### src/rtl/tick_gen_pkg.sv
// Shared types and sizing helpers for the multi-rate tick generator.
// Default widths match the original five-stream, 24-bit divider set.
package tick_gen_pkg;

    localparam int unsigned DEF_NUM_CH = 5;
    localparam int unsigned DEF_CNT_W  = 24;

    typedef logic [DEF_CNT_W-1:0] cnt_t;

    typedef struct packed {
        cnt_t period;
        cnt_t phase;
    } chan_cfg_t;

    // Channel index width, never below one bit so a single channel still has a select.
    function automatic int unsigned idx_w(input int unsigned n);
        return (n > 1) ? $clog2(n) : 1;
    endfunction

    localparam int unsigned CH_IDX_W = idx_w(DEF_NUM_CH);

endpackage

### src/rtl/tick_channel.sv
// One programmable tick channel: counter, active/shadow period+phase, pending flag.
// Shadow config is committed on the channel's own wrap so running periods never glitch.
module tick_channel
    import tick_gen_pkg::*;
#(
    parameter int unsigned CNT_W = 24
) (
    input  logic             clk,
    input  logic             rst,
    input  logic             en,
    input  logic             sync_clr,
    input  logic             we,
    input  logic [CNT_W-1:0] wr_period,
    input  logic [CNT_W-1:0] wr_phase,
    output logic             tick,
    output logic             pending,
    output logic             active,
    output logic             wrap
);

    logic [CNT_W-1:0] per_q, per_d, pha_q, pha_d, cnt_q, cnt_d;
    logic [CNT_W-1:0] sh_per_q, sh_per_d, sh_pha_q, sh_pha_d;
    logic [CNT_W-1:0] nper, npha;
    logic             pend_q, pend_d, tick_q, tick_d;

    // A phase at or beyond the period would never match the wrap compare; clamp it to 0.
    function automatic logic [CNT_W-1:0] eff_phase(input logic [CNT_W-1:0] p,
                                                   input logic [CNT_W-1:0] f);
        return (f >= p) ? '0 : f;
    endfunction

    assign active = (per_q != '0);
    assign wrap   = en && !sync_clr && active && (cnt_q == per_q - CNT_W'(1));

    always_comb begin
        per_d    = per_q;
        pha_d    = pha_q;
        cnt_d    = cnt_q;
        sh_per_d = sh_per_q;
        sh_pha_d = sh_pha_q;
        pend_d   = pend_q;
        tick_d   = 1'b0;
        nper     = pend_q ? sh_per_q : per_q;
        npha     = pend_q ? sh_pha_q : pha_q;

        if (sync_clr) begin
            if (we) begin
                nper = wr_period;
                npha = wr_phase;
            end
            per_d  = nper;
            pha_d  = npha;
            cnt_d  = eff_phase(nper, npha);
            pend_d = 1'b0;
        end else if (we && (!active || wrap)) begin
            per_d  = wr_period;
            pha_d  = wr_phase;
            cnt_d  = eff_phase(wr_period, wr_phase);
            pend_d = 1'b0;
            tick_d = wrap;
        end else begin
            if (we) begin
                sh_per_d = wr_period;
                sh_pha_d = wr_phase;
                pend_d   = 1'b1;
            end
            if (wrap) begin
                tick_d = 1'b1;
                if (pend_q) begin
                    per_d  = sh_per_q;
                    pha_d  = sh_pha_q;
                    cnt_d  = eff_phase(sh_per_q, sh_pha_q);
                    pend_d = 1'b0;
                end else begin
                    cnt_d = '0;
                end
            end else if (!active) begin
                cnt_d = '0;
            end else if (en) begin
                cnt_d = cnt_q + CNT_W'(1);
            end
        end
    end

    always_ff @(posedge clk or negedge rst) begin
        if (!rst) begin
            per_q    <= '0;
            pha_q    <= '0;
            cnt_q    <= '0;
            sh_per_q <= '0;
            sh_pha_q <= '0;
            pend_q   <= 1'b0;
            tick_q   <= 1'b0;
        end else begin
            per_q    <= per_d;
            pha_q    <= pha_d;
            cnt_q    <= cnt_d;
            sh_per_q <= sh_per_d;
            sh_pha_q <= sh_pha_d;
            pend_q   <= pend_d;
            tick_q   <= tick_d;
        end
    end

    assign tick    = tick_q;
    assign pending = pend_q;

endmodule

### src/rtl/multi_rate_tick_gen.sv
// Runtime-programmable multi-rate enable generator, one tick channel per periodic stream.
// Decodes config writes, fans out sync_clr and registers the all-channels-coincide flag.
module multi_rate_tick_gen
    import tick_gen_pkg::*;
#(
    parameter int unsigned NUM_CH = 5,
    parameter int unsigned CNT_W  = 24
) (
    input  logic                     clk,
    input  logic                     rst,
    input  logic                     en,
    input  logic                     sync_clr,
    input  logic                     cfg_we,
    input  logic [idx_w(NUM_CH)-1:0] cfg_ch,
    input  logic [CNT_W-1:0]         cfg_period,
    input  logic [CNT_W-1:0]         cfg_phase,
    output logic [NUM_CH-1:0]        tick,
    output logic                     all_tick,
    output logic [NUM_CH-1:0]        cfg_pending
);

    localparam int unsigned IdxW = idx_w(NUM_CH);

    logic [NUM_CH-1:0] we_vec, active_vec, wrap_vec;
    logic              all_tick_q, all_tick_d;

    for (genvar i = 0; i < NUM_CH; i++) begin : g_ch
        // Indices at or above NUM_CH match no channel, so such writes fall away.
        assign we_vec[i] = cfg_we && (cfg_ch == IdxW'(i));

        tick_channel #(
            .CNT_W (CNT_W)
        ) u_ch (
            .clk       (clk),
            .rst       (rst),
            .en        (en),
            .sync_clr  (sync_clr),
            .we        (we_vec[i]),
            .wr_period (cfg_period),
            .wr_phase  (cfg_phase),
            .tick      (tick[i]),
            .pending   (cfg_pending[i]),
            .active    (active_vec[i]),
            .wrap      (wrap_vec[i])
        );
    end

    always_comb begin
        all_tick_d = (|active_vec) && ((wrap_vec | ~active_vec) == '1);
    end

    always_ff @(posedge clk or negedge rst) begin
        if (!rst) begin
            all_tick_q <= 1'b0;
        end else begin
            all_tick_q <= all_tick_d;
        end
    end

    assign all_tick = all_tick_q;

endmodule
### config.mk
export PLATFORM = asap7
export DESIGN_NAME = multi_rate_tick_gen
export DESIGN_NICKNAME = d
export VERILOG_FILES = /design/src/rtl/tick_gen_pkg.sv /design/src/rtl/tick_channel.sv /design/src/rtl/multi_rate_tick_gen.sv
export SDC_FILE = /design/constraint.sdc
export NUM_CORES = 2
export LEC_CHECK = 0
export BUFFER_PORTS_ARGS = -buffer_cell BUFx3_ASAP7_75t_R
export CORE_ASPECT_RATIO = 0.9
export CORE_MARGIN = 1
export CORE_UTILIZATION = 45
export CORNER = TC
export DETAILED_ROUTE_END_ITERATION = 6
export PLACE_DENSITY = 0.71
export SYNTH_ARGS = -nofsm -noshare
export SYNTH_HDL_FRONTEND = slang
export SYNTH_SLANG_ARGS = --single-unit
### constraint.sdc
# times in ps, capacitances in fF
create_clock -name clk -period 720 [get_ports clk]
set_clock_uncertainty 10 [all_clocks]
set_input_delay 36 -clock clk [delete_from_list [all_inputs] [get_ports clk]]
set_output_delay 36 -clock clk [all_outputs]
set_load 3 [all_outputs]
### asap7_excerpts/config.mk
# From asap7/config.mk (excerpt)
# The design's config.mk overrides what is set with ?=.
export DONT_USE_CELLS          = *x1p*_ASAP7* *xp*_ASAP7*
export DONT_USE_CELLS          += SDF* ICG*
export IO_PLACER_H             ?= M4
export IO_PLACER_V             ?= M5
export PLACE_DENSITY ?= 0.60
export MIN_ROUTING_LAYER       ?= M2
export MIN_CLK_ROUTING_LAYER   ?= M4
export MAX_ROUTING_LAYER       ?= M7
### asap7_excerpts/tech.lef
# From asap7/lef/asap7_tech_1x_201209.lef (excerpt)
LAYER M1
  TYPE ROUTING ;
  DIRECTION VERTICAL ;
  PITCH 0.036 ;
  WIDTH 0.018 ;
END M1
LAYER M2
  TYPE ROUTING ;
  DIRECTION HORIZONTAL ;
  WIDTH 0.018 ;
  PITCH 0.045 0.036 ;
END M2
LAYER M3
  TYPE ROUTING ;
  DIRECTION VERTICAL ;
  PITCH 0.036 ;
  WIDTH 0.018 ;
END M3
LAYER M4
  TYPE ROUTING ;
  DIRECTION HORIZONTAL ;
  PITCH 0.048 ;
  WIDTH 0.024 ;
END M4
LAYER M5
  TYPE ROUTING ;
  DIRECTION VERTICAL ;
  PITCH 0.048 ;
  WIDTH 0.024 ;
END M5
LAYER M6
  TYPE ROUTING ;
  DIRECTION HORIZONTAL ;
  PITCH 0.064 ;
  WIDTH 0.032 ;
END M6
LAYER M7
  TYPE ROUTING ;
  DIRECTION VERTICAL ;
  PITCH 0.064 ;
  WIDTH 0.032 ;
  TYPE ROUTING ;
  DIRECTION VERTICAL ;
END M7
# From asap7/lef/asap7sc7p5t_28_R_1x_220121a.lef (excerpt)
SITE asap7sc7p5t
  CLASS CORE ;
  SIZE 0.054 BY 0.270 ;
END asap7sc7p5t
### asap7_excerpts/setRC.tcl
# From asap7/setRC.tcl (excerpt)
# kohm/um and fF/um, for estimates until the routed wires are extracted.
set_layer_rc -layer M2 -resistance 4.62311E-02 -capacitance 1.84542E-01
set_layer_rc -layer M3 -resistance 3.63251E-02 -capacitance 1.53955E-01
set_layer_rc -layer M4 -resistance 2.03083E-02 -capacitance 1.89434E-01
set_layer_rc -layer M5 -resistance 1.93005E-02 -capacitance 1.71593E-01
set_layer_rc -layer M6 -resistance 1.18619E-02 -capacitance 1.76146E-01
set_layer_rc -layer M7 -resistance 1.25311E-02 -capacitance 1.47030E-01
set_wire_rc -signal -resistance 3.23151E-02 -capacitance 1.73323E-01
set_wire_rc -clock -resistance 5.13971E-02 -capacitance 1.44549E-01
### asap7_excerpts/cells.lib
/* Parts of the Liberty data used for synthesis and timing (excerpt, values as in the source). It
   holds, for a selection of cell families, the type with the most instances after synthesis. It
   also covers part of the worst setup path after synthesis. Some of that path's arcs have their
   delay table, with only the index points near the path's slews and loads. Of an arc's conditions,
   only those that set its delay on the path are kept. Further tables are examples, with their first
   few index points only. All files have the units and conditions of the first. Other cells,
   attributes and tables are omitted. */
/* asap7/lib/NLDM/asap7sc7p5t_AO_RVT_TT_nldm_211120.lib.gz */
library (asap7sc7p5t_AO_RVT_TT_nldm_211120) {
  delay_model : table_lookup;
  capacitive_load_unit (1,ff);
  leakage_power_unit : "1pW";
  time_unit : "1ps";
  voltage_unit : "1V";
  nom_temperature : 25;
  nom_voltage : 0.7;
  operating_conditions (PVT_0P7V_25C) {
    process : 1;
    temperature : 25;
    voltage : 0.7;
  }
  lu_table_template (delay_template_7x7_x1) {
    variable_1 : input_net_transition;
    variable_2 : total_output_net_capacitance;
  }
  power_lut_template (power_template_7x7_x1) {
    variable_1 : input_transition_time;
    variable_2 : total_output_net_capacitance;
  }
  cell (AO21x1_ASAP7_75t_R) {
    area : 0.08748;
    leakage_power () {
      value : 121.333;
    }
    pin (Y) {
      direction : output;
      function : "(A1 * A2) + (B)";
      timing () {
        related_pin : "A2";
        timing_sense : positive_unate;
        timing_type : combinational;
        cell_fall (delay_template_7x7_x1) {
          index_1 ("10, 20, 40");
          index_2 ("2.88, 5.76, 11.52");
          values ( \
            "28.467, 38.1198, 56.8965", \
            "31.5679, 41.2373, 60.0472", \
            "36.8163, 46.514, 65.2414" \
          );
        }
      }
      internal_power () {
        related_pin : "B";
        when : "(!A1 * !A2)";
        rise_power (power_template_7x7_x1) {
          index_1 ("5, 10, 20");
          index_2 ("0.72, 1.44, 2.88");
          values ( \
            "0.101072, 0.105126, 0.108445", \
            "0.096912, 0.100737, 0.104178", \
            "0.092836, 0.0960597, 0.100402" \
          );
        }
      }
    }
    pin (A1) {
      direction : input;
      capacitance : 0.556025;
    }
    pin (A2) {
      direction : input;
      capacitance : 0.57002;
    }
    pin (B) {
      direction : input;
      capacitance : 0.570737;
    }
  }
}
/* asap7/lib/NLDM/asap7sc7p5t_INVBUF_RVT_TT_nldm_220122.lib.gz */
library (asap7sc7p5t_INVBUF_RVT_TT_nldm_211120) {
  lu_table_template (delay_template_7x7_x1) {
    variable_1 : input_net_transition;
    variable_2 : total_output_net_capacitance;
  }
  cell (BUFx2_ASAP7_75t_R) {
    area : 0.0729;
    pin (Y) {
      direction : output;
      function : "A";
      timing () {
        related_pin : "A";
        timing_sense : positive_unate;
        timing_type : combinational;
        cell_rise (delay_template_7x7_x1) {
          index_1 ("10, 20, 40");
          index_2 ("5.76, 11.52");
          values ( \
            "28.3809, 39.8884", \
            "31.5351, 43.0399", \
            "37.1229, 48.6769" \
          );
        }
      }
    }
    pin (A) {
      direction : input;
      capacitance : 0.534279;
    }
  }
}
/* asap7/lib/NLDM/asap7sc7p5t_OA_RVT_TT_nldm_211120.lib.gz */
library (asap7sc7p5t_OA_RVT_TT_nldm_211120) {
  lu_table_template (delay_template_7x7_x1) {
    variable_1 : input_net_transition;
    variable_2 : total_output_net_capacitance;
  }
  cell (OA211x2_ASAP7_75t_R) {
    area : 0.11664;
    pin (Y) {
      direction : output;
      function : "(A1 * B * C) + (A2 * B * C)";
      timing () {
        related_pin : "C";
        timing_sense : positive_unate;
        timing_type : combinational;
        when : "(A1 * A2 * B)";
        cell_fall (delay_template_7x7_x1) {
          index_1 ("10, 20, 40");
          index_2 ("1.44, 2.88");
          values ( \
            "38.6479, 42.7264", \
            "42.104, 46.1781", \
            "49.774, 53.8421" \
          );
        }
      }
    }
    pin (A1) {
      direction : input;
      capacitance : 0.488092;
    }
    pin (A2) {
      direction : input;
      capacitance : 0.516908;
    }
    pin (B) {
      direction : input;
      capacitance : 0.393812;
    }
    pin (C) {
      direction : input;
      capacitance : 0.404454;
    }
  }
}
/* asap7/lib/NLDM/asap7sc7p5t_SEQ_RVT_TT_nldm_220123.lib */
library (asap7sc7p5t_SEQ_RVT_TT_nldm_220123) {
  power_lut_template (passive_power_template_7x1) {
    variable_1 : input_transition_time;
  }
  cell (DFFASRHQNx1_ASAP7_75t_R) {
    area : 0.37908;
    leakage_power () {
      value : 288.555;
    }
    pin (QN) {
      direction : output;
      function : "IQN";
    }
    pin (CLK) {
      direction : input;
      capacitance : 0.462899;
      internal_power () {
        when : "(!D * !RESETN * !SETN * !QN)";
        rise_power (passive_power_template_7x1) {
          index_1 ("5, 10, 20");
          values ( \
            "0.267014, 0.264108, 0.259228" \
          );
        }
      }
    }
    pin (D) {
      direction : input;
      capacitance : 0.561679;
    }
    pin (RESETN) {
      direction : input;
      capacitance : 0.73979;
    }
    pin (SETN) {
      direction : input;
      capacitance : 1.07945;
    }
    ff (IQN,IQNN) {
      clear : "!SETN";
      clocked_on : "CLK";
      next_state : "!D";
      preset : "!RESETN";
    }
  }
}
/* asap7/lib/NLDM/asap7sc7p5t_SIMPLE_RVT_TT_nldm_211120.lib.gz */
library (asap7sc7p5t_SIMPLE_RVT_TT_nldm_211120) {
  lu_table_template (delay_template_7x7_x1) {
    variable_1 : input_net_transition;
    variable_2 : total_output_net_capacitance;
  }
  cell (AND5x1_ASAP7_75t_R) {
    area : 0.11664;
    pin (Y) {
      direction : output;
      function : "(A * B * C * D * E)";
      timing () {
        related_pin : "C";
        timing_sense : positive_unate;
        timing_type : combinational;
        cell_rise (delay_template_7x7_x1) {
          index_1 ("20, 40, 80, 160");
          index_2 ("5.76, 11.52");
          values ( \
            "62.0912, 85.6268", \
            "65.6967, 89.2544", \
            "71.9429, 95.6734", \
            "81.0108, 104.961" \
          );
        }
      }
    }
    pin (A) {
      direction : input;
      capacitance : 0.515454;
    }
    pin (B) {
      direction : input;
      capacitance : 0.467662;
    }
    pin (C) {
      direction : input;
      capacitance : 0.466734;
    }
    pin (D) {
      direction : input;
      capacitance : 0.468173;
    }
    pin (E) {
      direction : input;
      capacitance : 0.505024;
    }
  }
  cell (NAND2x1_ASAP7_75t_R) {
    area : 0.08748;
    leakage_power () {
      value : 91.2355;
    }
    pin (Y) {
      direction : output;
      function : "(!A) + (!B)";
    }
    pin (A) {
      direction : input;
      capacitance : 0.990183;
    }
    pin (B) {
      direction : input;
      capacitance : 0.990331;
    }
  }
  cell (OR5x1_ASAP7_75t_R) {
    area : 0.11664;
    pin (Y) {
      direction : output;
      function : "(A) + (B) + (C) + (D) + (E)";
      timing () {
        related_pin : "A";
        timing_sense : positive_unate;
        timing_type : combinational;
        cell_fall (delay_template_7x7_x1) {
          index_1 ("5, 10, 20");
          index_2 ("0.72, 1.44, 2.88");
          values ( \
            "36.8071, 41.353, 48.6272", \
            "37.5952, 42.1319, 49.4016", \
            "39.6662, 44.2094, 51.4692" \
          );
        }
      }
    }
    pin (A) {
      direction : input;
      capacitance : 0.516661;
    }
    pin (B) {
      direction : input;
      capacitance : 0.469667;
    }
    pin (C) {
      direction : input;
      capacitance : 0.468006;
    }
    pin (D) {
      direction : input;
      capacitance : 0.468636;
    }
    pin (E) {
      direction : input;
      capacitance : 0.505944;
    }
  }
}
Word level (Yosys, flattened, before mapping)
Index checks and enable logic that the tools add are counted.
{"block": "totals", "register_bits": 611, "output_inout_bits": 11}
{"block": "op_classes", "add_sub_neg": 10, "muxes": 141, "n_eq_ne": 15, "reduce_logical": 50, "bitwise_logic": 8, "n_lt_le_gt_ge": 11}
{"operator": "$mux W24", "count": 101}
{"operator": "$ge A24 B24 Y1", "count": 11}
{"operator": "$add A24 B1 Y24 const B", "count": 5}
{"operator": "$eq A24 B24 Y1", "count": 5}
{"operator": "$reduce_bool A24 Y1", "count": 5}
{"operator": "$sub A24 B1 Y24 const B", "count": 5}
{"operator": "$mux W1", "count": 40}
{"operator": "$ne A5 B5 Y1 const B", "count": 5}
{"operator": "$logic_and A1 B1 Y1", "count": 22}
{"operator": "$reduce_and A3 Y1", "count": 5}
{"operator": "$reduce_bool A3 Y1", "count": 5}
{"operator": "$eq A3 B2 Y1 const B", "count": 2}
{"operator": "$logic_not A1 Y1", "count": 6}
{"operator": "$not A1 Y1", "count": 6}
{"operator": "$eq A5 B5 Y1 const B", "count": 1}
{"operator": "$logic_or A1 B1 Y1", "count": 5}
{"operator": "$not A5 Y5", "count": 1}
{"operator": "$or A5 B5 Y5", "count": 1}
{"operator": "$reduce_or A5 Y1", "count": 1}
{"operator": "$eq A3 B1 Y1 const B", "count": 1}
{"operator": "$eq A3 B3 Y1 const B", "count": 1}
{"operator": "$logic_not A3 Y1", "count": 1}

Logic depth before layout (Yosys ltp)
{"block": "depth", "word_depth": 8, "mapped_depth": 17, "depth_no_buf": 12}

Modules after synthesis
From an unflattened synthesis, not the netlist that was laid out.
{"block": "unflattened", "cells_unflattened": 6895, "hier_area_um2": 873.969}
{"mod": "tick_channel (g_ch[0].u_ch ...)", "area_each_um2": 176.855, "cells_each": 1395, "n_inst": 4}
{"mod": "tick_channel (g_ch[4].u_ch)", "area_each_um2": 164.564, "cells_each": 1293, "n_inst": 1}
{"mod": "multi_rate_tick_gen", "area_each_um2": 1.983, "cells_each": 22, "n_inst": 1}

Worst setup path after synthesis
OpenSTA, ideal clock, no wires.
{"block": "synth_path", "path_type": "register to register", "from": "register g_ch[0].u_ch.per_q[9]", "to": "register g_ch[0].u_ch.cnt_q[9]", "path_buffers": 3, "setup_time_ps": 21.3, "slack_ps": 168.8, "path_stages_with_launch": 14, "synth_period_minus_slack_ps": 551.2, "t_arrival_ps": 519.9, "path_cell_list": "DFFASRHQNx1 BUFx2 AND4x1 AND5x1 XNOR2x2 OR5x1 OR4x1 OR5x1 BUFx3 AO21x1 BUFx3 OA211x2 AOI211x1 AO221x1"}
{"block": "synth_via", "elab_chain_cells": 7}
{"element": "start, declared", "line": "tick_channel.sv:21", "rtl": "logic [CNT_W-1:0] per_q, per_d, pha_q, pha_d, cnt_q, cnt_d;"}
{"element": "start signal, assigned", "line": "tick_channel.sv:95", "rtl": "per_q <= per_d;"}
{"element": "$sub A24 B1 Y24 / $reduce_bool A24 Y1 (equally long branches)", "line": "tick_channel.sv:33, tick_channel.sv:32"}
{"element": "$eq A24 B24 Y1 / $logic_and A1 B1 Y1 (equally long branches)", "line": "tick_channel.sv:33", "rtl": "assign wrap = en && !sync_clr && active && (cnt_q == per_q - CNT_W'(1));"}
{"element": "$logic_and A1 B1 Y1", "line": "tick_channel.sv:33"}
{"element": "$logic_or A1 B1 Y1", "line": "tick_channel.sv:55", "rtl": "end else if (we && (!active || wrap)) begin"}
{"element": "$logic_and A1 B1 Y1", "line": "tick_channel.sv:55"}
{"element": "$mux W24", "line": "tick_channel.sv:55"}
{"element": "$mux W24", "line": "tick_channel.sv:46", "rtl": "if (sync_clr) begin"}
{"element": "end signal, assigned", "line": "tick_channel.sv:97", "rtl": "cnt_q <= cnt_d;"}
{"element": "end, declared", "line": "tick_channel.sv:21"}
Several ways; a longest one is shown, not always the timed one. The select of a mux whose other input is x is not followed.
A chain may end at the register's enable or synchronous reset.

Final worst setup path
{"block": "layout_path", "from": "register g_ch[0].u_ch.per_q[2]", "to": "register g_ch[0].u_ch.sh_pha_q[9]"}
{"block": "layout_via", "elab_chain_cells": 7}
{"element": "$sub A24 B1 Y24 / $reduce_bool A24 Y1 (equally long branches)", "line": "tick_channel.sv:33, tick_channel.sv:32"}
{"element": "$eq A24 B24 Y1 / $logic_and A1 B1 Y1 (equally long branches)", "line": "tick_channel.sv:33"}
{"element": "$logic_and A1 B1 Y1", "line": "tick_channel.sv:33"}
{"element": "$logic_or A1 B1 Y1 (*)", "line": "tick_channel.sv:55"}
{"element": "$logic_and A1 B1 Y1 (*)", "line": "tick_channel.sv:55"}
{"element": "$not A1 Y1 (no line) (*)"}
{"element": "$reduce_and A3 Y1 (no line) (*)"}
{"element": "end signal, assigned", "line": "tick_channel.sv:99", "rtl": "sh_pha_q <= sh_pha_d;"}
{"element": "end, declared", "line": "tick_channel.sv:22", "rtl": "logic [CNT_W-1:0] sh_per_q, sh_per_d, sh_pha_q, sh_pha_d;"}
Mark *: on every way between the ends. The rest lies on a longest branch, timed or not.

The excerpt's cells in the synthesized netlist
{"cell": "AO21x1", "count": 630, "total_area_um2": 55.112}
{"cell": "DFFASRHQNx1", "count": 611, "total_area_um2": 231.618}
{"cell": "NAND2x1", "count": 526, "total_area_um2": 46.014}
{"cell": "BUFx2", "count": 505, "total_area_um2": 36.814}
{"cell": "OA211x2", "count": 204, "total_area_um2": 23.795}
{"cell": "AND5x1", "count": 96, "total_area_um2": 11.197}
{"cell": "OR5x1", "count": 55, "total_area_um2": 6.415}
{"cell": "other types (43)", "count": 3827, "total_area_um2": 406.490}
{"cell": "all cells", "count": 6454, "total_area_um2": 817.457}

Slew, load and delay along the worst setup path after synthesis
OpenSTA, ideal clock, no wires.
{"block": "synth_launch", "path_type": "register to register", "launch_clock_arrival_ps": 0.0}
{"cell": "DFFASRHQNx1", "arc": "CLK->QN", "edges": "rise->rise", "input_slew_ps": 0.0, "load_cap_fF": 0.53, "arc_delay_ps": 48.2}
{"cell": "BUFx2", "arc": "A->Y", "edges": "rise->rise", "input_slew_ps": 17.2, "load_cap_fF": 6.17, "arc_delay_ps": 31.5}
{"cell": "AND4x1", "arc": "C->Y", "edges": "rise->rise", "input_slew_ps": 30.7, "load_cap_fF": 4.49, "arc_delay_ps": 51.8}
{"cell": "AND5x1", "arc": "C->Y", "edges": "rise->rise", "input_slew_ps": 46.6, "load_cap_fF": 1.91, "arc_delay_ps": 51.0}
{"cell": "XNOR2x2", "arc": "B->Y", "edges": "rise->fall", "input_slew_ps": 27.1, "load_cap_fF": 0.52, "arc_delay_ps": 37.3}
{"cell": "OR5x1", "arc": "A->Y", "edges": "fall->fall", "input_slew_ps": 8.9, "load_cap_fF": 1.10, "arc_delay_ps": 39.8}
{"cell": "OR4x1", "arc": "C->Y", "edges": "fall->fall", "input_slew_ps": 19.1, "load_cap_fF": 1.98, "arc_delay_ps": 45.4}
{"cell": "OR5x1", "arc": "C->Y", "edges": "fall->fall", "input_slew_ps": 22.8, "load_cap_fF": 0.63, "arc_delay_ps": 46.1}
{"cell": "BUFx3", "arc": "A->Y", "edges": "fall->fall", "input_slew_ps": 15.5, "load_cap_fF": 5.65, "arc_delay_ps": 26.2}
{"cell": "AO21x1", "arc": "A2->Y", "edges": "fall->fall", "input_slew_ps": 17.3, "load_cap_fF": 3.60, "arc_delay_ps": 33.1}
{"cell": "BUFx3", "arc": "A->Y", "edges": "fall->fall", "input_slew_ps": 28.7, "load_cap_fF": 6.93, "arc_delay_ps": 32.1}
{"cell": "OA211x2", "arc": "C->Y", "edges": "fall->fall", "input_slew_ps": 20.4, "load_cap_fF": 0.88, "arc_delay_ps": 40.7}
{"cell": "AOI211x1", "arc": "B->Y", "edges": "fall->rise", "input_slew_ps": 13.7, "load_cap_fF": 0.48, "arc_delay_ps": 13.7}
{"cell": "AO221x1", "arc": "C->Y", "edges": "rise->rise", "input_slew_ps": 22.9, "load_cap_fF": 0.56, "arc_delay_ps": 23.0}
{"block": "synth_capture", "t_arrival_ps": 519.9, "required_time_ps": 688.7, "slack_ps": 168.8}

==> results.txt <==
- Result of the run: complete, no violations
- TritonCTS created 38 clock buffers.
- Endpoint kind of the worst setup timing path: register
- Area added between synthesis and finish: 5.32%
- Top cell type's share of synthesized area: 28.3%
- Starting utilization of the core area: 45.3%
* Clock insertion delay at the later pin of the skew report: 95 ps
* Average instance area after synthesis: 0.127 um2
- Total global routing track utilization: 17.3%
* Number of unique standard cell types used by synthesis: 50
* Global placer's final weighted congestion: 0.654
- Post-route core utilization: between 40% and 50%
- Measured along the x axis, the die boundary spans 46.9 um.
- Synth Flop Type: DFFASRHQNx1
- Buffers inserted to repair hold after CTS numbered 108.
- For this block, the routed nets add up to 30.1 mm of wire.
- OpenSTA, run right after detailed placement, puts the worst setup slack at 54.3 ps.
* Path class of the lowest-slack min-delay path: primary input to register
- Layout cell share with drive strength beyond 1: 28.2%
- For this design the ratio of total power to cell area is ~5700 mW/mm2.
- Synth Instances: around 6500
* Worst Path Required: about 800 ps
- Timing would allow up to 1.46 GHz.
* Proportion of synthesized chip area in sequential cells: 28.3%
- Pin placement for this block handled 67 I/O pins.
* Total standard cell area after synthesis: 817 um2
- Total half-perimeter wirelength after legalization and detailed placement: approximately 19 mm
- Entering global routing, the biggest net connects between 100 and 150 pins.
- The endpoint identified for the worst register-to-register timing path is g_ch[0].u_ch.sh_pha_q[9].
- STA puts the critical path data arrival time at around 760 ps.
- In the routed layout, each cell is associated on average with a via count of 10.0.
- Of all cell types, the one taking the most synthesized area is DFFASRHQNx1.
* Cell type of the slowest stage on the worst timing path: DFFASRHQNx1
- The clock network accounts for 20.8% of the total power.
- The analysis attributes to net switching a power of 1.89 mW.
- Number of setup violations in the final report: 0
* Synth Register Bits: 611
* Setup repair bufs after CTS: 0
- Of the total power, combinational logic draws 46.7%.
- The tool flagged a number of max-cap violations equal to 0.
- Final non-filler cell total: 7232
* CTS tree: built
- Highest-count cells in the layout ignoring fill and taps: AO21x1, DFFASRHQNx1, TIEHIx1
- The clock tree synthesis step divided the H-tree into 2 levels.
- The final-report max-slew violation count is 0.
* Gr ovfl total: 0
- Peak fanout along the critical path: 66
- The critical path goes through AND4x1 > AND5x1 > XNOR2x2 > OR5x1 > OR4x1 > OR5x1 > BUFx3 > NAND2x1 > OR3x1 > BUFx6f > NOR2x1 > AO21x1.
- Number of detailed-routing iterations run before antenna repair: 5
- In this run the remaining antenna-violating nets after routing total 0.
* Count of inserted antenna diode cells: 0
- Detailed-route DRC error count: 0
* Sequential group share of total power: 32.5%
- In this run the most critical hold path is launched from cfg_phase[22].
- By instance count, the cell type seen most on the critical path is OR5x1.
- Placed cells: 7057
- The tightest hold path in the finished design has a slack of between 8 and 9 ps.
* End of the worst hold path: g_ch[2].u_ch.sh_pha_q[22]
* Static Leakage: 613 nW
- In this run the cell area measured after placement is 832 um2.
* Net count reported at finish: 6890
- Synth Warn #: 1
* Hold path cells: 3
* Endpoints failing hold: 0
* Peak ir drop on the vdd network: 2280 uV
* Internal Dissipation: 3.02 mW
- Height of the chip: 42.4 um
* Minimum setup slack in the final design: 37.1 ps
* Final Power: 4.91 mW
- Startpoint of the most critical register-to-register path: g_ch[0].u_ch.per_q[2]
* Period utilization: 94.9%
- Root buffer selected by CTS: BUFx16f
- Transition time of the tightest slew-check pin: roughly 280 ps
- No sink is reached through more buffers than the 3 on the longest clock path.
- The die covers 0.00199 mm2.
- In this run the core area contains 149 standard-cell rows.
- Switching share of power: between 30% and 40%
- Reg-to-reg slack, setup: 37 ps
* Clock Pin Slew Worst Setup and Hold Paths: approximately 17 ps
- Final instance area: between 800 and 900 um2
- Minimum clock period after layout: 683 ps
- Via count of the first global-routing pass: 58470
- Max-Slew Margin vs Limit: 11.0%
- Std-Cell Core Area: 0.00181 mm2
- After detailed routing, the average wire length per cell comes to approximately 4.2 um.
- In the post-synthesis netlist, the biggest area contributors are DFFASRHQNx1, AO21x1, XNOR2x2, NAND2x1, OA21x2.
- In this run, the number of DRC markers left after iteration 0 of detailed routing was 2525.
* Sort of element at the start of the critical path: register
- Unrepaired setup endpoints after global routing: no
- CTS saw just over 600 sinks.
* Wire length of the first global-routing pass: 40.9 mm
* Most common library cell in the layout ignoring fill and taps: AO21x1
* Async SR Flop Fraction: 100%
- Final TNS setup: 0 ps
* CP peak stage delay: 88 ps
- Total via count after detailed routing: 72287
- Buffers added on ports: 66
- The worst setup path is of the register to register kind.
* Logic depth of the worst register-to-register path: 12
## metal layers
| metal | wire length [um] | GRT usage, % | up-vias |
|---|---|---|---|
| M2 | 8590 | 37.5 | 39096 |
| M4 | 6610 | 10.6 | 1121 |
| M5 | 1570 | 5.29 | 137 |
| M1 | - | - | 23246 |
| M6 | 180 | 0.558 | 14 |
| M7 | 14 | 0.0693 | - |
| M3 | 13100 | 31.8 | 8673 |
## critical path, delay by kind of cell (launching register included)
family	cells	cell delay [ps]
XOR/XNOR	1	38
AO/OA/AOI/OAI	1	27
flip-flops	1	88
AND/OR/NAND/NOR	8	382
buffers and inverters	2	70
## final cells by class
| type | count | area [um2] |
|---|---|---|
| clock buffer | 55 | 19.4 |
| clock inverter | 10 | 1.17 |
| fill | 8924 | 944 |
| inverter | 471 | 20.7 |
| multi-input combinational | 4792 | 521 |
| sequential | 611 | 232 |
| tap | 373 | 10.9 |
| tie | 611 | 26.7 |
| timing repair buffer | 309 | 29.2 |
## worst max-delay path by stage
stage | startpoint | end | cells past startpoint
floorplan | g_ch[0].u_ch.per_q[9] | g_ch[0].u_ch.cnt_q[9] | 13
finish | g_ch[0].u_ch.per_q[2] | g_ch[0].u_ch.sh_pha_q[9] | 12
CTS | g_ch[0].u_ch.per_q[2] | g_ch[0].u_ch.per_q[18] | 10
global placement | g_ch[0].u_ch.per_q[2] | g_ch[0].u_ch.per_q[18] | 10
detailed placement | g_ch[3].u_ch.per_q[2] | g_ch[3].u_ch.sh_per_q[13] | 13
global route | g_ch[0].u_ch.per_q[2] | g_ch[0].u_ch.sh_pha_q[9] | 12
## power by group through the flow
stage          Combinational [mW]  Clock (mW)  Sequential, mW
2_1_floorplan                2.04           0            1.47
3_3_place_gp                 2.20           0            1.60
3_5_place_dp                 2.22           0            1.60
4_1_cts                      2.25        1.01            1.58
5_1_grt                      2.35        1.04            1.61
6_report                     2.29        1.02            1.60
## sequential cells by signal (all words and copies together) (netlist names)
name / flops
g_ch.u_ch.cnt_q: 120
g_ch.u_ch.per_q: 120
g_ch.u_ch.pha_q: 120
g_ch.u_ch.sh_per_q: 120
g_ch.u_ch.sh_pha_q: 120
g_ch.u_ch.pending: 5
g_ch.u_ch.tick: 5
all_tick: 1
## synthesized netlist by cell type (all sizes together) (25+ instances only)
| cell | n |
|---|---|
| AO21 | 630 |
| DFFASRHQN | 611 |
| BUF | 579 |
| NAND2 | 527 |
| INV | 471 |
| OA21 | 401 |
| AND2 | 331 |
| NOR2 | 305 |
| XNOR2 | 290 |
| OR3 | 263 |
| AND3 | 220 |
| AOI21 | 211 |
| AND4 | 204 |
| OA211 | 204 |
| AO221 | 124 |
| OAI21 | 114 |
| OR4 | 101 |
| AND5 | 97 |
| XOR2 | 96 |
| AOI211 | 94 |
| OR2 | 79 |
| AO32 | 65 |
| MAJ | 60 |
| AOI22 | 58 |
| OR5 | 55 |
| AO22 | 54 |
| NAND3 | 42 |
| OA22 | 36 |
| OAI22 | 31 |
| NOR3 | 25 |
## kinds of logic (layout without fill, tap and decap cells)
group / Yosys count / count (layout) / share of synthesized area [%]
other: 1 / 611 / 0.00535
XOR/XNOR: 386 / 386 / 7.57
buffers and inverters: 1050 / 845 / 7.89
flip-flops: 611 / 611 / 28.3
AO/OA/AOI/OAI: 2097 / 2097 / 29.4
AND/OR/NAND/NOR: 2249 / 2249 / 25.8
adder cells (fa/ha/maj): 60 / 60 / 0.963
Note: power is estimated with default switching activity, not from simulation.
